==> src/rtl/handshake_sync_bank_if.sv <==
// Ready/accept handshake bundle for handshake_sync_bank: async levels in, synchronised status out.
// master drives the asynchronous levels and limit; slave is the synchroniser bank.
interface handshake_sync_bank_if #(
  parameter int NUM_CH    = 4,
  parameter int TIMEOUT_W = 8
);
  logic [NUM_CH-1:0]    rdy_in;
  logic [NUM_CH-1:0]    acpt_in;
  logic [TIMEOUT_W-1:0] timeout_limit;
  logic [NUM_CH-1:0]    rdy_out;
  logic [NUM_CH-1:0]    acpt_pulse;
  logic [NUM_CH-1:0]    busy;
  logic [NUM_CH-1:0]    timeout;
  logic [NUM_CH-1:0]    stray_acpt;

  modport master (
    output rdy_in, acpt_in, timeout_limit,
    input  rdy_out, acpt_pulse, busy, timeout, stray_acpt
  );

  modport slave (
    input  rdy_in, acpt_in, timeout_limit,
    output rdy_out, acpt_pulse, busy, timeout, stray_acpt
  );
endinterface

==> src/rtl/handshake_sync_bank.sv <==
// Per-channel ready/accept synchroniser with IDLE/WAIT/TOUT transaction supervision.
// Latency: SYNC_STAGES edges from input sample to busy/pulse; no backpressure, every event is reported.
module handshake_sync_bank #(
  parameter int NUM_CH      = 4,
  parameter int SYNC_STAGES = 2,
  parameter int PULSE_MODE  = 0,
  parameter int TIMEOUT_W   = 8
) (
  input logic                  clk,
  input logic                  rst,
  handshake_sync_bank_if.slave bus
);
  localparam logic [1:0] ST_IDLE = 2'd0;
  localparam logic [1:0] ST_WAIT = 2'd1;
  localparam logic [1:0] ST_TOUT = 2'd2;

  for (genvar c = 0; c < NUM_CH; c++) begin : g_ch
    logic [SYNC_STAGES-1:0] rs;
    logic [SYNC_STAGES-1:0] as;
    logic                   rs_d;
    logic                   as_d;
    logic                   pulse_q;
    logic                   stray_q;
    logic [1:0]             state;
    logic [TIMEOUT_W-1:0]   cnt;
    logic                   rs_last;
    logic                   as_last;
    logic                   rdy_rise;
    logic                   rdy_fall;
    logic                   acpt_ev;
    logic                   limit_hit;

    assign rs_last  = rs[SYNC_STAGES-1];
    assign as_last  = as[SYNC_STAGES-1];
    assign rdy_rise = rs_last & ~rs_d;
    assign rdy_fall = ~rs_last & rs_d;

    if (PULSE_MODE == 2) begin : g_both
      assign acpt_ev = as_last ^ as_d;
    end else if (PULSE_MODE == 1) begin : g_fall
      assign acpt_ev = ~as_last & as_d;
    end else begin : g_rise
      assign acpt_ev = as_last & ~as_d;
    end

    // Limit is read live, so a change during WAIT applies at the next compare.
    assign limit_hit = (bus.timeout_limit != '0) &&
                       (cnt == bus.timeout_limit - TIMEOUT_W'(1));

    always_ff @(posedge clk) begin
      if (rst) begin
        rs      <= '0;
        as      <= '0;
        rs_d    <= 1'b0;
        as_d    <= 1'b0;
        pulse_q <= 1'b0;
        stray_q <= 1'b0;
        state   <= ST_IDLE;
        cnt     <= '0;
      end else begin
        rs      <= {rs[SYNC_STAGES-2:0], bus.rdy_in[c]};
        as      <= {as[SYNC_STAGES-2:0], bus.acpt_in[c]};
        rs_d    <= rs_last;
        as_d    <= as_last;
        pulse_q <= acpt_ev;
        stray_q <= acpt_ev & (state != ST_WAIT);
        case (state)
          ST_IDLE: begin
            if (rdy_rise) begin
              state <= ST_WAIT;
              cnt   <= '0;
            end
          end
          ST_WAIT: begin
            if (cnt != '1) cnt <= cnt + TIMEOUT_W'(1);
            // Accept wins over abort, abort wins over timeout.
            if (acpt_ev || rdy_fall) state <= ST_IDLE;
            else if (limit_hit)      state <= ST_TOUT;
          end
          ST_TOUT: begin
            if (!rs_last) state <= ST_IDLE;
          end
          default: state <= ST_IDLE;
        endcase
      end
    end

    assign bus.rdy_out[c]    = rs_last;
    assign bus.acpt_pulse[c] = pulse_q;
    assign bus.stray_acpt[c] = stray_q;
    assign bus.busy[c]       = (state == ST_WAIT);
    assign bus.timeout[c]    = (state == ST_TOUT);
  end
endmodule

==> src/flat_wrapper.sv <==
// flat-port wrapper written by rule: the top's interface ports become plain ports
module handshake_sync_bank_flat 
#(
  parameter int NUM_CH      = 4,
  parameter int SYNC_STAGES = 2,
  parameter int PULSE_MODE  = 0,
  parameter int TIMEOUT_W   = 8
)
  (clk, rst, bus_rdy_in, bus_acpt_in, bus_timeout_limit, bus_rdy_out, bus_acpt_pulse, bus_busy, bus_timeout, bus_stray_acpt);
  handshake_sync_bank_if #(.NUM_CH(NUM_CH), .TIMEOUT_W(TIMEOUT_W)) bus_i ();
  input logic clk;
  input logic rst;
  input wire logic [$bits(bus_i.rdy_in)-1:0] bus_rdy_in;
  input wire logic [$bits(bus_i.acpt_in)-1:0] bus_acpt_in;
  input wire logic [$bits(bus_i.timeout_limit)-1:0] bus_timeout_limit;
  output wire logic [$bits(bus_i.rdy_out)-1:0] bus_rdy_out;
  output wire logic [$bits(bus_i.acpt_pulse)-1:0] bus_acpt_pulse;
  output wire logic [$bits(bus_i.busy)-1:0] bus_busy;
  output wire logic [$bits(bus_i.timeout)-1:0] bus_timeout;
  output wire logic [$bits(bus_i.stray_acpt)-1:0] bus_stray_acpt;
  assign bus_i.rdy_in = bus_rdy_in;
  assign bus_i.acpt_in = bus_acpt_in;
  assign bus_i.timeout_limit = bus_timeout_limit;
  assign bus_rdy_out = bus_i.rdy_out;
  assign bus_acpt_pulse = bus_i.acpt_pulse;
  assign bus_busy = bus_i.busy;
  assign bus_timeout = bus_i.timeout;
  assign bus_stray_acpt = bus_i.stray_acpt;
  handshake_sync_bank #(.NUM_CH(NUM_CH), .SYNC_STAGES(SYNC_STAGES), .PULSE_MODE(PULSE_MODE), .TIMEOUT_W(TIMEOUT_W)) u_core (.clk(clk), .rst(rst), .bus(bus_i));
endmodule
==> config.mk <==
export PLATFORM = ihp-sg13g2
export DESIGN_NAME = handshake_sync_bank_flat
export DESIGN_NICKNAME = d
export VERILOG_FILES = /design/src/rtl/handshake_sync_bank_if.sv /design/src/rtl/handshake_sync_bank.sv /design/src/flat_wrapper.sv
export SDC_FILE = /design/constraint.sdc
export NUM_CORES = 1
export LEC_CHECK = 0
export BUFFER_PORTS_ARGS = -buffer_cell sg13g2_buf_2
export CAP_MARGIN = 40
export CORE_ASPECT_RATIO = 0.5
export CORE_MARGIN = 30
export CORE_UTILIZATION = 30
export CTS_BUF_LIST = sg13g2_buf_4 sg13g2_buf_8
export CTS_CLUSTER_DIAMETER = 100
export DETAILED_ROUTE_END_ITERATION = 7
export SYNTH_ARGS = -nofsm -noshare
export SYNTH_HDL_FRONTEND = slang
export SYNTH_SLANG_ARGS = --single-unit
==> constraint.sdc <==
create_clock -name clk -period 2.2 [get_ports clk]
set_clock_uncertainty 0.2 [all_clocks]
set_input_delay 0.44 -clock clk [delete_from_list [all_inputs] [get_ports clk]]
set_output_delay 0.44 -clock clk [all_outputs]
set_load 0.01 [all_outputs]
==> flow_summary.yaml, run 1 <==
min_path:
  min_path_cells: 1
  hold_end: "u_core.g_ch[2].as[1]"
  hold_start: "u_core.g_ch[2].as[0]"
  holdCritPathClass: "register to register"
drt:
  first_pass_iters: 4
  post_drt_wl_per_cell_um: 22.5
  drt_iter0_drc: 200
  drtAntennaViolNets: 0
  routed_wl_um: 14100
  via_per_inst: 5.75
  drc: 0
  via_count: 3607
sta:
  hold_violations: 0
  period_share_pct: 79.0
  fanout_violations: 1
  worstMarginPinSlew_ns: 0.412
  grt_setup_unrepaired: "no"
  timing.final.crit_period_ns: 1.74
  max_freq_mhz: 576
  report.final.setup_viol: 0
  slew-limit-headroom_pct: 83.6
  finalMaxSlewViolations: 0
  setup_tns_ns: 0
power_and_ir_drop:
  p_per_area_nw_per_um2: 336
  ir_worst_vdd_uv: 11700
  p_leak_nw: 1120
synthesis:
  ys_ff_latch: 72
  synthCells: 526
  yosys-top-cells-count: "72 x dfrbpq_1, 46 x nor2_1, 42 x a21oi_1"
  yosysSeqAreaShare_pct: 44.0
  synth-main-ff-cell: "dfrbpq_1"
  yosysTopAreaCell: "dfrbpq_1"
  syn_avg_cell_area_um2: 15.2
  yosysWarningCount: 1
  synthMostInstantiatedCell: "dfrbpq_1"
  synthTopCellsByArea: "dfrbpq_1 44%, a21oi_1 4.8%, o21ai_1 4.5%, nor2_1 4.2%, nor2b_1 3.7%"
  synth.top_cell.area_share_pct: 44.0
  synth.distinct_cells: 38
  synth_area_um2: 8010
finish:
  design_area_um2: 8830
  num-fill-cells: 1718
  drive_above_1_share_pct: 10.5
  final_cells: 627
  multiInputGateArea_um2: 3670
  ff_latch_area_um2: 3530
  antenna_cells: 0
  layout.nets: 639
  areaGrowthSynthToFinish_pct: 10.1
setup_path:
  crit_path_max_fanout: 8
  critical_path_class: "register to output pin"
  rr_startpoint: "u_core.g_ch[1].cnt[0]"
  worst-path-stages: 4
  endpoint_kind: "output pin"
  path_common_cell: "inv_1"
  crit_path_cell_trace: "inv_1 -> nand2_1 -> inv_1 -> buf_2"
  critical_path_buf_inv_count: 3
  slowest_delay_ns: 0.23
  cp_data_required_time_ns: 1.56
  regToRegEndpoint: "u_core.g_ch[1].cnt[1]"
  cp.arrival_ns: 1.10
  crit_family: "buffers and inverters"
  r2r_setup_slack_ns: 0.69
  startpoint_type: "register"
  slowest_stage: "dfrbpq_1"
  r2r_cells: 7
global_route:
  overflow: 0
  grt_max_degree: 17
  grt_pass1_vias: 3581
  grt_usage_pct: 3.75
  grt_pass1_wl_um: 22800
  antenna_found_initial: 0
floorplanning:
  die-width_um: 291
  num_rows: 30
  coreArea_um2: 26200
  nWellTaps: 0
  ios: 38
  dieHeight_um: 176
  initial_core_util_pct: 30.6
  die_area_um2: 51100
placement:
  place_inst: 602
  gp_congestion: 0.459
  dp_hpwl_um: 10900
  numPortBuffers: 37
  place_area_um2: 8380
run_status:
  status: "finished, violations left"
  violations: "fanout limit"
clock_network:
  clock_latency_ns: 0.23
  cts_buffer_depth: 2
  htreeDepth: 4
  path_clk_slew_ns: 0.03
  holdBufCountCts: 0
  cts_setup_buffers: 0
  ctsResizeCount: 0
  cts_buffers: 17
  cts_sinks: 72
  cts_root_buffer: "buf_8"
  cts_tree: "done"
flow_run:
  max_cap_violations: 0
[kinds of logic (layout without fill, tap and decap cells)]
family          count (synthesis)  after routing  share of synthesized area [%]
compound gates                111            111                           13.8
simple gates                  230            230                           26.9
xor+xnor                       23             23                           4.17
other cells                     1             72                         0.0906
mux                             4              4                          0.906
flops                          72             72                           44.0
buf+inv                        85            115                           10.1
[power breakdown]
part / total, mW / switching [mW] / internal (mW)
registers: 1.82 / 0.0147 / 1.81
logic: 0.188 / 0.116 / 0.0718
clock network: 0.949 / 0.375 / 0.572
[cells in the final DEF, fill, tap and decap left out, drive strengths merged, types with 5 or more instances in the layout]
| cell | count |
|---|---|
| inv | 40 |
| or4 | 5 |
| nand3b | 9 |
| nor4 | 11 |
| a21o | 9 |
| nand4 | 11 |
| nand2b | 17 |
| a21oi | 43 |
| and4 | 6 |
| tiehi | 72 |
| nor2b | 33 |
| nor2 | 49 |
| o21ai | 40 |
| nand3 | 14 |
| or2 | 7 |
| and3 | 6 |
| xnor2 | 19 |
| and2 | 9 |
| nand2 | 35 |
| nor3 | 15 |
| dfrbpq | 72 |
| a221oi | 7 |
| buf | 75 |
| a22oi | 12 |
[how the worst max path moves through the flow]
stage | startpoint | endpoint | slack (ns)
after floorplan | bus_timeout_limit[0] | u_core.g_ch[0].state[1] | 0.48
final | u_core.g_ch[1].state[1] | bus_busy[1] | 0.46
after CTS | u_core.g_ch[1].state[1] | bus_busy[1] | 0.45
after global routing | u_core.g_ch[1].state[1] | bus_busy[1] | 0.35
after detailed placement | bus_timeout_limit[3] | u_core.g_ch[0].state[1] | 0.28
after global placement | bus_timeout_limit[3] | u_core.g_ch[0].state[1] | 0.31
[cell type report]
class | count | area share (%)
Sequential cell | 72 | 40.0
Tie cell | 72 | 5.92
Timing Repair Buffer | 58 | 5.53
Inverter | 32 | 1.97
Clock inverter | 8 | 0.493
Clock buffer | 17 | 4.54
Multi-Input combinational cell | 368 | 41.6
[stage by stage]
stage          setup slack, ns  total power [mW]  hold slack, ns  util [%]
6_report                 0.463              2.96          0.0558      33.7
5_1_grt                  0.351              3.05          0.0609      33.7
4_1_cts                  0.446              2.98          0.0562      33.7
3_5_place_dp             0.283              2.03          0.0489      32.0
3_3_place_gp             0.312              2.02          0.0479      32.0
2_1_floorplan            0.485              2.00          0.0356         -
[state kept, by name, summed over array words and instances, names as in the netlist]
name,count
u_core.g_ch.as,8
u_core.g_ch.as_d,4
u_core.g_ch.cnt,32
u_core.g_ch.pulse_q,4
u_core.g_ch.rs,8
u_core.g_ch.rs_d,4
u_core.g_ch.state,8
u_core.g_ch.stray_q,4
[worst register-to-register path, stage delays in order (launching register included)]
cell	delay [ns]
dfrbpq_1	0.19
buf_1	0.12
and4_1	0.14
and4_1	0.14
a221oi_1	0.36
o21ai_1	0.11
a22oi_1	0.10
nor2_1	0.04
[routing by layer]
metal   up-vias  wire [um]  track usage (%)
Metal4        2        381                0
Metal2     1553       8130             9.91
Metal1     1957          -                -
Metal5        -          7                0
Metal3       95       5580             5.56
Power figures use the tool's default switching activity.
==> run 2: changes to the inputs <==
==> constraint.sdc (replaced) <==
create_clock -name clk -period 1.5 [get_ports clk]
set_clock_uncertainty 0.2 [all_clocks]
set_input_delay 0.3 -clock clk [delete_from_list [all_inputs] [get_ports clk]]
set_output_delay 0.3 -clock clk [all_outputs]
set_load 0.01 [all_outputs]
==> flow_summary.yaml, run 2 (same netlist as run 1, synthesis figures left out) <==
power_and_ir_drop:
  p_per_area_nw_per_um2: 473
  p_leak_nw: 1090
  design_power_total_mw: 4.36
  ir_worst_vdd_uv: 10400
sta:
  max_freq_mhz: 699
  slew-limit-headroom_pct: 85.1
  report.final.setup_viol: 0
  worstMarginPinSlew_ns: 0.374
  finalMaxSlewViolations: 0
  hold_violations: 0
  period_share_pct: 95.4
  final.setup.worst_slack_ns: 0.0689
  timing.final.crit_period_ns: 1.43
  fanout_violations: 1
run_status:
  status: "finished, violations left"
  violations: "fanout limit"
min_path:
  hold_start: "bus_acpt_in[0]"
  hold_end: "u_core.g_ch[0].as[0]"
  holdCritPathClass: "input port to register"
  min_path_cells: 2
finish:
  drive_above_1_share_pct: 12.3
  layout_commonest_cell: "tiehi"
  layout.nets: 680
  top_register: "u_core.g_ch.cnt"
  final_cell_mix: "72 x tiehi, 71 x dfrbpq_1, 52 x buf_1"
  antenna_cells: 0
  num-fill-cells: 1710
  final_cells: 668
  largest_reg_flops: 32
  areaGrowthSynthToFinish_pct: 15.1
setup_path:
  path_common_cell: "or4_1"
  r2r_cells: 6
  endpoint_kind: "register"
  slowest_stage: "or4_1"
  slowest_delay_ns: 0.29
  r2r_setup_slack_ns: 0.11
  critical_path_buf_inv_count: 1
  crit_family: "simple AND/OR/NAND/NOR gates"
  cp_data_required_time_ns: 1.41
  rr_startpoint: "u_core.g_ch[1].cnt[2]"
  cp.arrival_ns: 1.34
  regToRegEndpoint: "u_core.g_ch[1].cnt[1]"
  crit_path_max_fanout: 6
  startpoint_type: "input port"
  crit_path_cell_trace: "buf_2 -> or4_1 -> or2_1 -> xnor2_1 -> or4_1 -> o21ai_1 -> and3_1"
  critical_path_class: "input port to register"
drt:
  post_drt_wl_per_cell_um: 21.7
  via_count: 3688
  first_pass_iters: 4
  via_per_inst: 5.52
  drt_iter0_drc: 192
  drtAntennaViolNets: 0
  drc: 0
  routed_wl_um: 14500
floorplanning:
  initial_core_util_pct: 30.6
  die_area_um2: 51100
  coreArea_um2: 26200
  die-width_um: 291
  num_rows: 30
  ios: 38
  dieHeight_um: 176
  nWellTaps: 0
placement:
  numPortBuffers: 37
  dp_hpwl_um: 11400
  place_inst: 639
  dp_worst_setup_slack_ns: -0.164
  gp_congestion: 0.466
clock_network:
  cts_buffers: 17
  htreeDepth: 4
  cts_root_buffer: "buf_8"
  path_clk_slew_ns: 0.03
  cts_sinks: 72
  cts_tree: "done"
  clock_latency_ns: 0.23
  cts_buffer_depth: 2
global_route:
  antenna_found_initial: 0
  grt_usage_pct: 3.77
  grt_pass1_wl_um: 22800
  overflow: 0
  grt_max_degree: 17
  grt_pass1_vias: 3682
flow_run:
  max_cap_violations: 0
==> run 2: metal layers <==
layer	share of wire [%]	global-route usage, %	up-vias	wire length (um)
Metal5	0	0	-	0
Metal2	59	9.82	1592	8610
Metal3	39	5.67	61	5650
Metal1	-	-	2035	-
Metal4	1.5	0.0420	0	223
==> run 2: layout make-up <==
class,instances,area [um^2],area share (%)
Multi-Input combinational cell,368,3690,40.0
Sequential cell,72,3530,38.2
Timing Repair Buffer,99,862,9.34
Tie cell,72,523,5.66
Clock buffer,17,401,4.35
Inverter,32,180,1.95
Clock inverter,8,43.5,0.472
==> run 2: worst max-delay path by stage <==
stage / to / startpoint / cells after the start / slack [ns]
floorplan: u_core.g_ch[0].state[1] / bus_timeout_limit[0] / 8 / -0.07
global placement: u_core.g_ch[0].state[1] / bus_timeout_limit[3] / 7 / -0.15
detailed placement: u_core.g_ch[1].state[0] / bus_timeout_limit[3] / 7 / -0.16
CTS: bus_busy[3] / u_core.g_ch[3].state[0] / 3 / 0.01
global route: u_core.g_ch[1].cnt[4] / u_core.g_ch[1].cnt[0] / 6 / -0.006
finish: u_core.g_ch[0].state[1] / bus_timeout_limit[1] / 7 / 0.07
==> run 2: what timing repair did <==
action	4_1_cts	5_1_grt
resized for setup	0	8
setup buffers	0	2
hold buffers	0	2
endpoints found under the setup margin	0	11
endpoints found under the hold margin	0	2
==> run 2: report_power, final <==
part / switching, mW / total (mW) / internal, mW
sequential: 0.0213 / 2.68 / 2.66
combinational: 0.179 / 0.306 / 0.127
clock: 0.541 / 1.38 / 0.839
total: 0.742 / 4.36 / 3.62
==> run 2: per-stage QoR <==
step           hold slack [ns]   TNS, ns  util [%]  cell area, um^2
2_1_floorplan           0.0356    -0.156         -             8540
3_3_place_gp            0.0476    -0.927      33.3             8710
3_5_place_dp            0.0479     -1.08      33.3             8710
4_1_cts                0.00938         0      35.0             9150
5_1_grt                0.00102  -0.00606      35.2             9230
6_report                0.0235         0      35.2             9230
==> run 3: changes to the inputs <==
==> constraint.sdc (replaced) <==
create_clock -name clk -period 1.2 [get_ports clk]
set_clock_uncertainty 0.2 [all_clocks]
set_input_delay 0.24 -clock clk [delete_from_list [all_inputs] [get_ports clk]]
set_output_delay 0.24 -clock clk [all_outputs]
set_load 0.01 [all_outputs]
==> flow_summary.yaml, run 3 (same netlist as run 1, synthesis figures left out) <==
finish:
  areaGrowthSynthToFinish_pct: 32.8
  largest_reg_flops: 32
  num-fill-cells: 1630
  antenna_cells: 0
  drive_above_1_share_pct: 19.4
  layout.nets: 806
  layout_commonest_cell: "buf_1"
  final_cells: 794
  final_cell_mix: "150 x buf_1, 72 x tiehi, 55 x dfrbpq_1"
  top_register: "u_core.g_ch.cnt"
sta:
  slew-limit-headroom_pct: 89.8
  period_share_pct: 116
  grt_setup_unrepaired: "yes"
  report.final.setup_viol: 27
  max_freq_mhz: 721
  finalMaxSlewViolations: 0
  hold_violations: 0
  timing.final.crit_period_ns: 1.39
  worstMarginPinSlew_ns: 0.256
  final.setup.worst_slack_ns: -0.186
  setup_tns_ns: -2.65
  fanout_violations: 1
setup_path:
  endpoint: "u_core.g_ch[0].state[1]"
  slowest_delay_ns: 0.25
  endpoint_kind: "register"
  slowest_stage: "or4_1"
  r2r_cells: 7
  crit_path_cell_trace: "buf_16 -> or4_1 -> buf_1 -> or2_1 -> xnor2_1 -> or4_1 -> o21ai_1 -> and3_1"
  cp.arrival_ns: 1.29
  regToRegEndpoint: "u_core.g_ch[3].state[0]"
  path_common_cell: "or4_1"
  crit_path_start: "bus_timeout_limit[1]"
  startpoint_type: "input port"
  crit_path_max_fanout: 5
  cp_data_required_time_ns: 1.11
  critical_path_class: "input port to register"
  rr_startpoint: "u_core.g_ch[3].cnt[3]"
  r2r_setup_slack_ns: -0.16
global_route:
  grt_usage_pct: 4.21
  antenna_found_initial: 0
  overflow: 0
  grt_max_degree: 17
  grt_pass1_vias: 4246
  grt_pass1_wl_um: 25700
clock_network:
  htreeDepth: 4
  cts_tree: "done"
  clock_latency_ns: 0.23
  cts_root_buffer: "buf_8"
  cts_buffers: 17
  path_clk_slew_ns: 0.03
  cts_sinks: 72
  cts_buffer_depth: 2
drt:
  via_count: 4252
  routed_wl_um: 16300
  drt_iter0_drc: 195
  drtAntennaViolNets: 0
  via_per_inst: 5.36
  drc: 0
  first_pass_iters: 5
  post_drt_wl_per_cell_um: 20.6
floorplanning:
  num_rows: 30
  die_area_um2: 51100
  die-width_um: 291
  initial_core_util_pct: 30.6
  nWellTaps: 0
  dieHeight_um: 176
  ios: 38
  coreArea_um2: 26200
flow_run:
  max_cap_violations: 0
min_path:
  holdCritPathClass: "register to register"
  min_path_cells: 1
run_status:
  status: "finished, violations left"
  violations: "fanout limit, setup timing"
power_and_ir_drop:
  ir_worst_vdd_uv: 6270
  p_leak_nw: 1030
  p_per_area_nw_per_um2: 523
  design_power_total_mw: 5.56
placement:
  numPortBuffers: 37
  dp_hpwl_um: 12000
  gp_congestion: 0.464
  place_inst: 711
[run 3: power by group]
part | total [mW] | switching (mW) | internal (mW)
Combinational | 0.493 | 0.260 | 0.233
Clock | 1.73 | 0.677 | 1.05
Sequential | 3.35 | 0.0215 | 3.32
Total | 5.56 | 0.958 | 4.61
[run 3: final cells by class]
| cell class | count | area [um^2] | area share (%) |
|---|---|---|---|
| multi-input combinational | 368 | 3820 | 35.9 |
| inverter | 32 | 218 | 2.05 |
| timing repair buffer | 225 | 2080 | 19.5 |
| sequential | 72 | 3560 | 33.4 |
| tie | 72 | 523 | 4.91 |
| clock buffer | 17 | 401 | 3.77 |
| clock inverter | 8 | 43.5 | 0.409 |
[run 3: worst min-delay path by stage]
stage / from / slack, ns / endpoint
final: u_core.g_ch[2].rs[0] / 0.06 / u_core.g_ch[2].rs[1]
after global routing: u_core.g_ch[1].as[0] / 0.07 / u_core.g_ch[1].as[1]
after floorplan: u_core.g_ch[1].as_d / 0.04 / u_core.g_ch[1].pulse_q
after CTS: rst / 0.06 / u_core.g_ch[3].rs_d
after detailed placement: u_core.g_ch[2].rs[0] / 0.05 / u_core.g_ch[2].rs[1]
after global placement: u_core.g_ch[1].as_d / 0.05 / u_core.g_ch[1].pulse_q
[run 3: metrics by stage]
stage / setup slack, ns / hold slack [ns] / cell area [um^2] / util, %
global route: -0.237 / 0.0656 / 10600 / 40.7
global placement: -0.385 / 0.0468 / 9240 / 35.3
floorplan: -0.303 / 0.0356 / 8630 / -
finish: -0.186 / 0.0566 / 10600 / 40.7
CTS: -0.168 / 0.0576 / 10300 / 39.2
detailed placement: -0.425 / 0.0494 / 9240 / 35.3
[run 3: routing by layer]
metal | GRT usage, % | wire length [um] | vias up
Metal1 | - | - | 2291
Metal4 | 0.0504 | 572 | 0
Metal3 | 6.18 | 6260 | 110
Metal5 | 0 | 0 | -
Metal2 | 11.2 | 9480 | 1851
[run 3: timing repair]
action	CTS	global route
endpoints found under the setup margin	42	46
setup buffers	25	36
resized for setup	55	40
hold buffers	8	0
endpoints found under the hold margin	8	0
pin swaps	24	38
[run 3: critical path, delay by kind of cell]
kind / cells / cell delay (ns)
AND/OR/NAND/NOR: 4 / 0.72
buffers and inverters: 2 / 0.15
XOR/XNOR: 1 / 0.09
AO/OA/AOI/OAI: 1 / 0.09
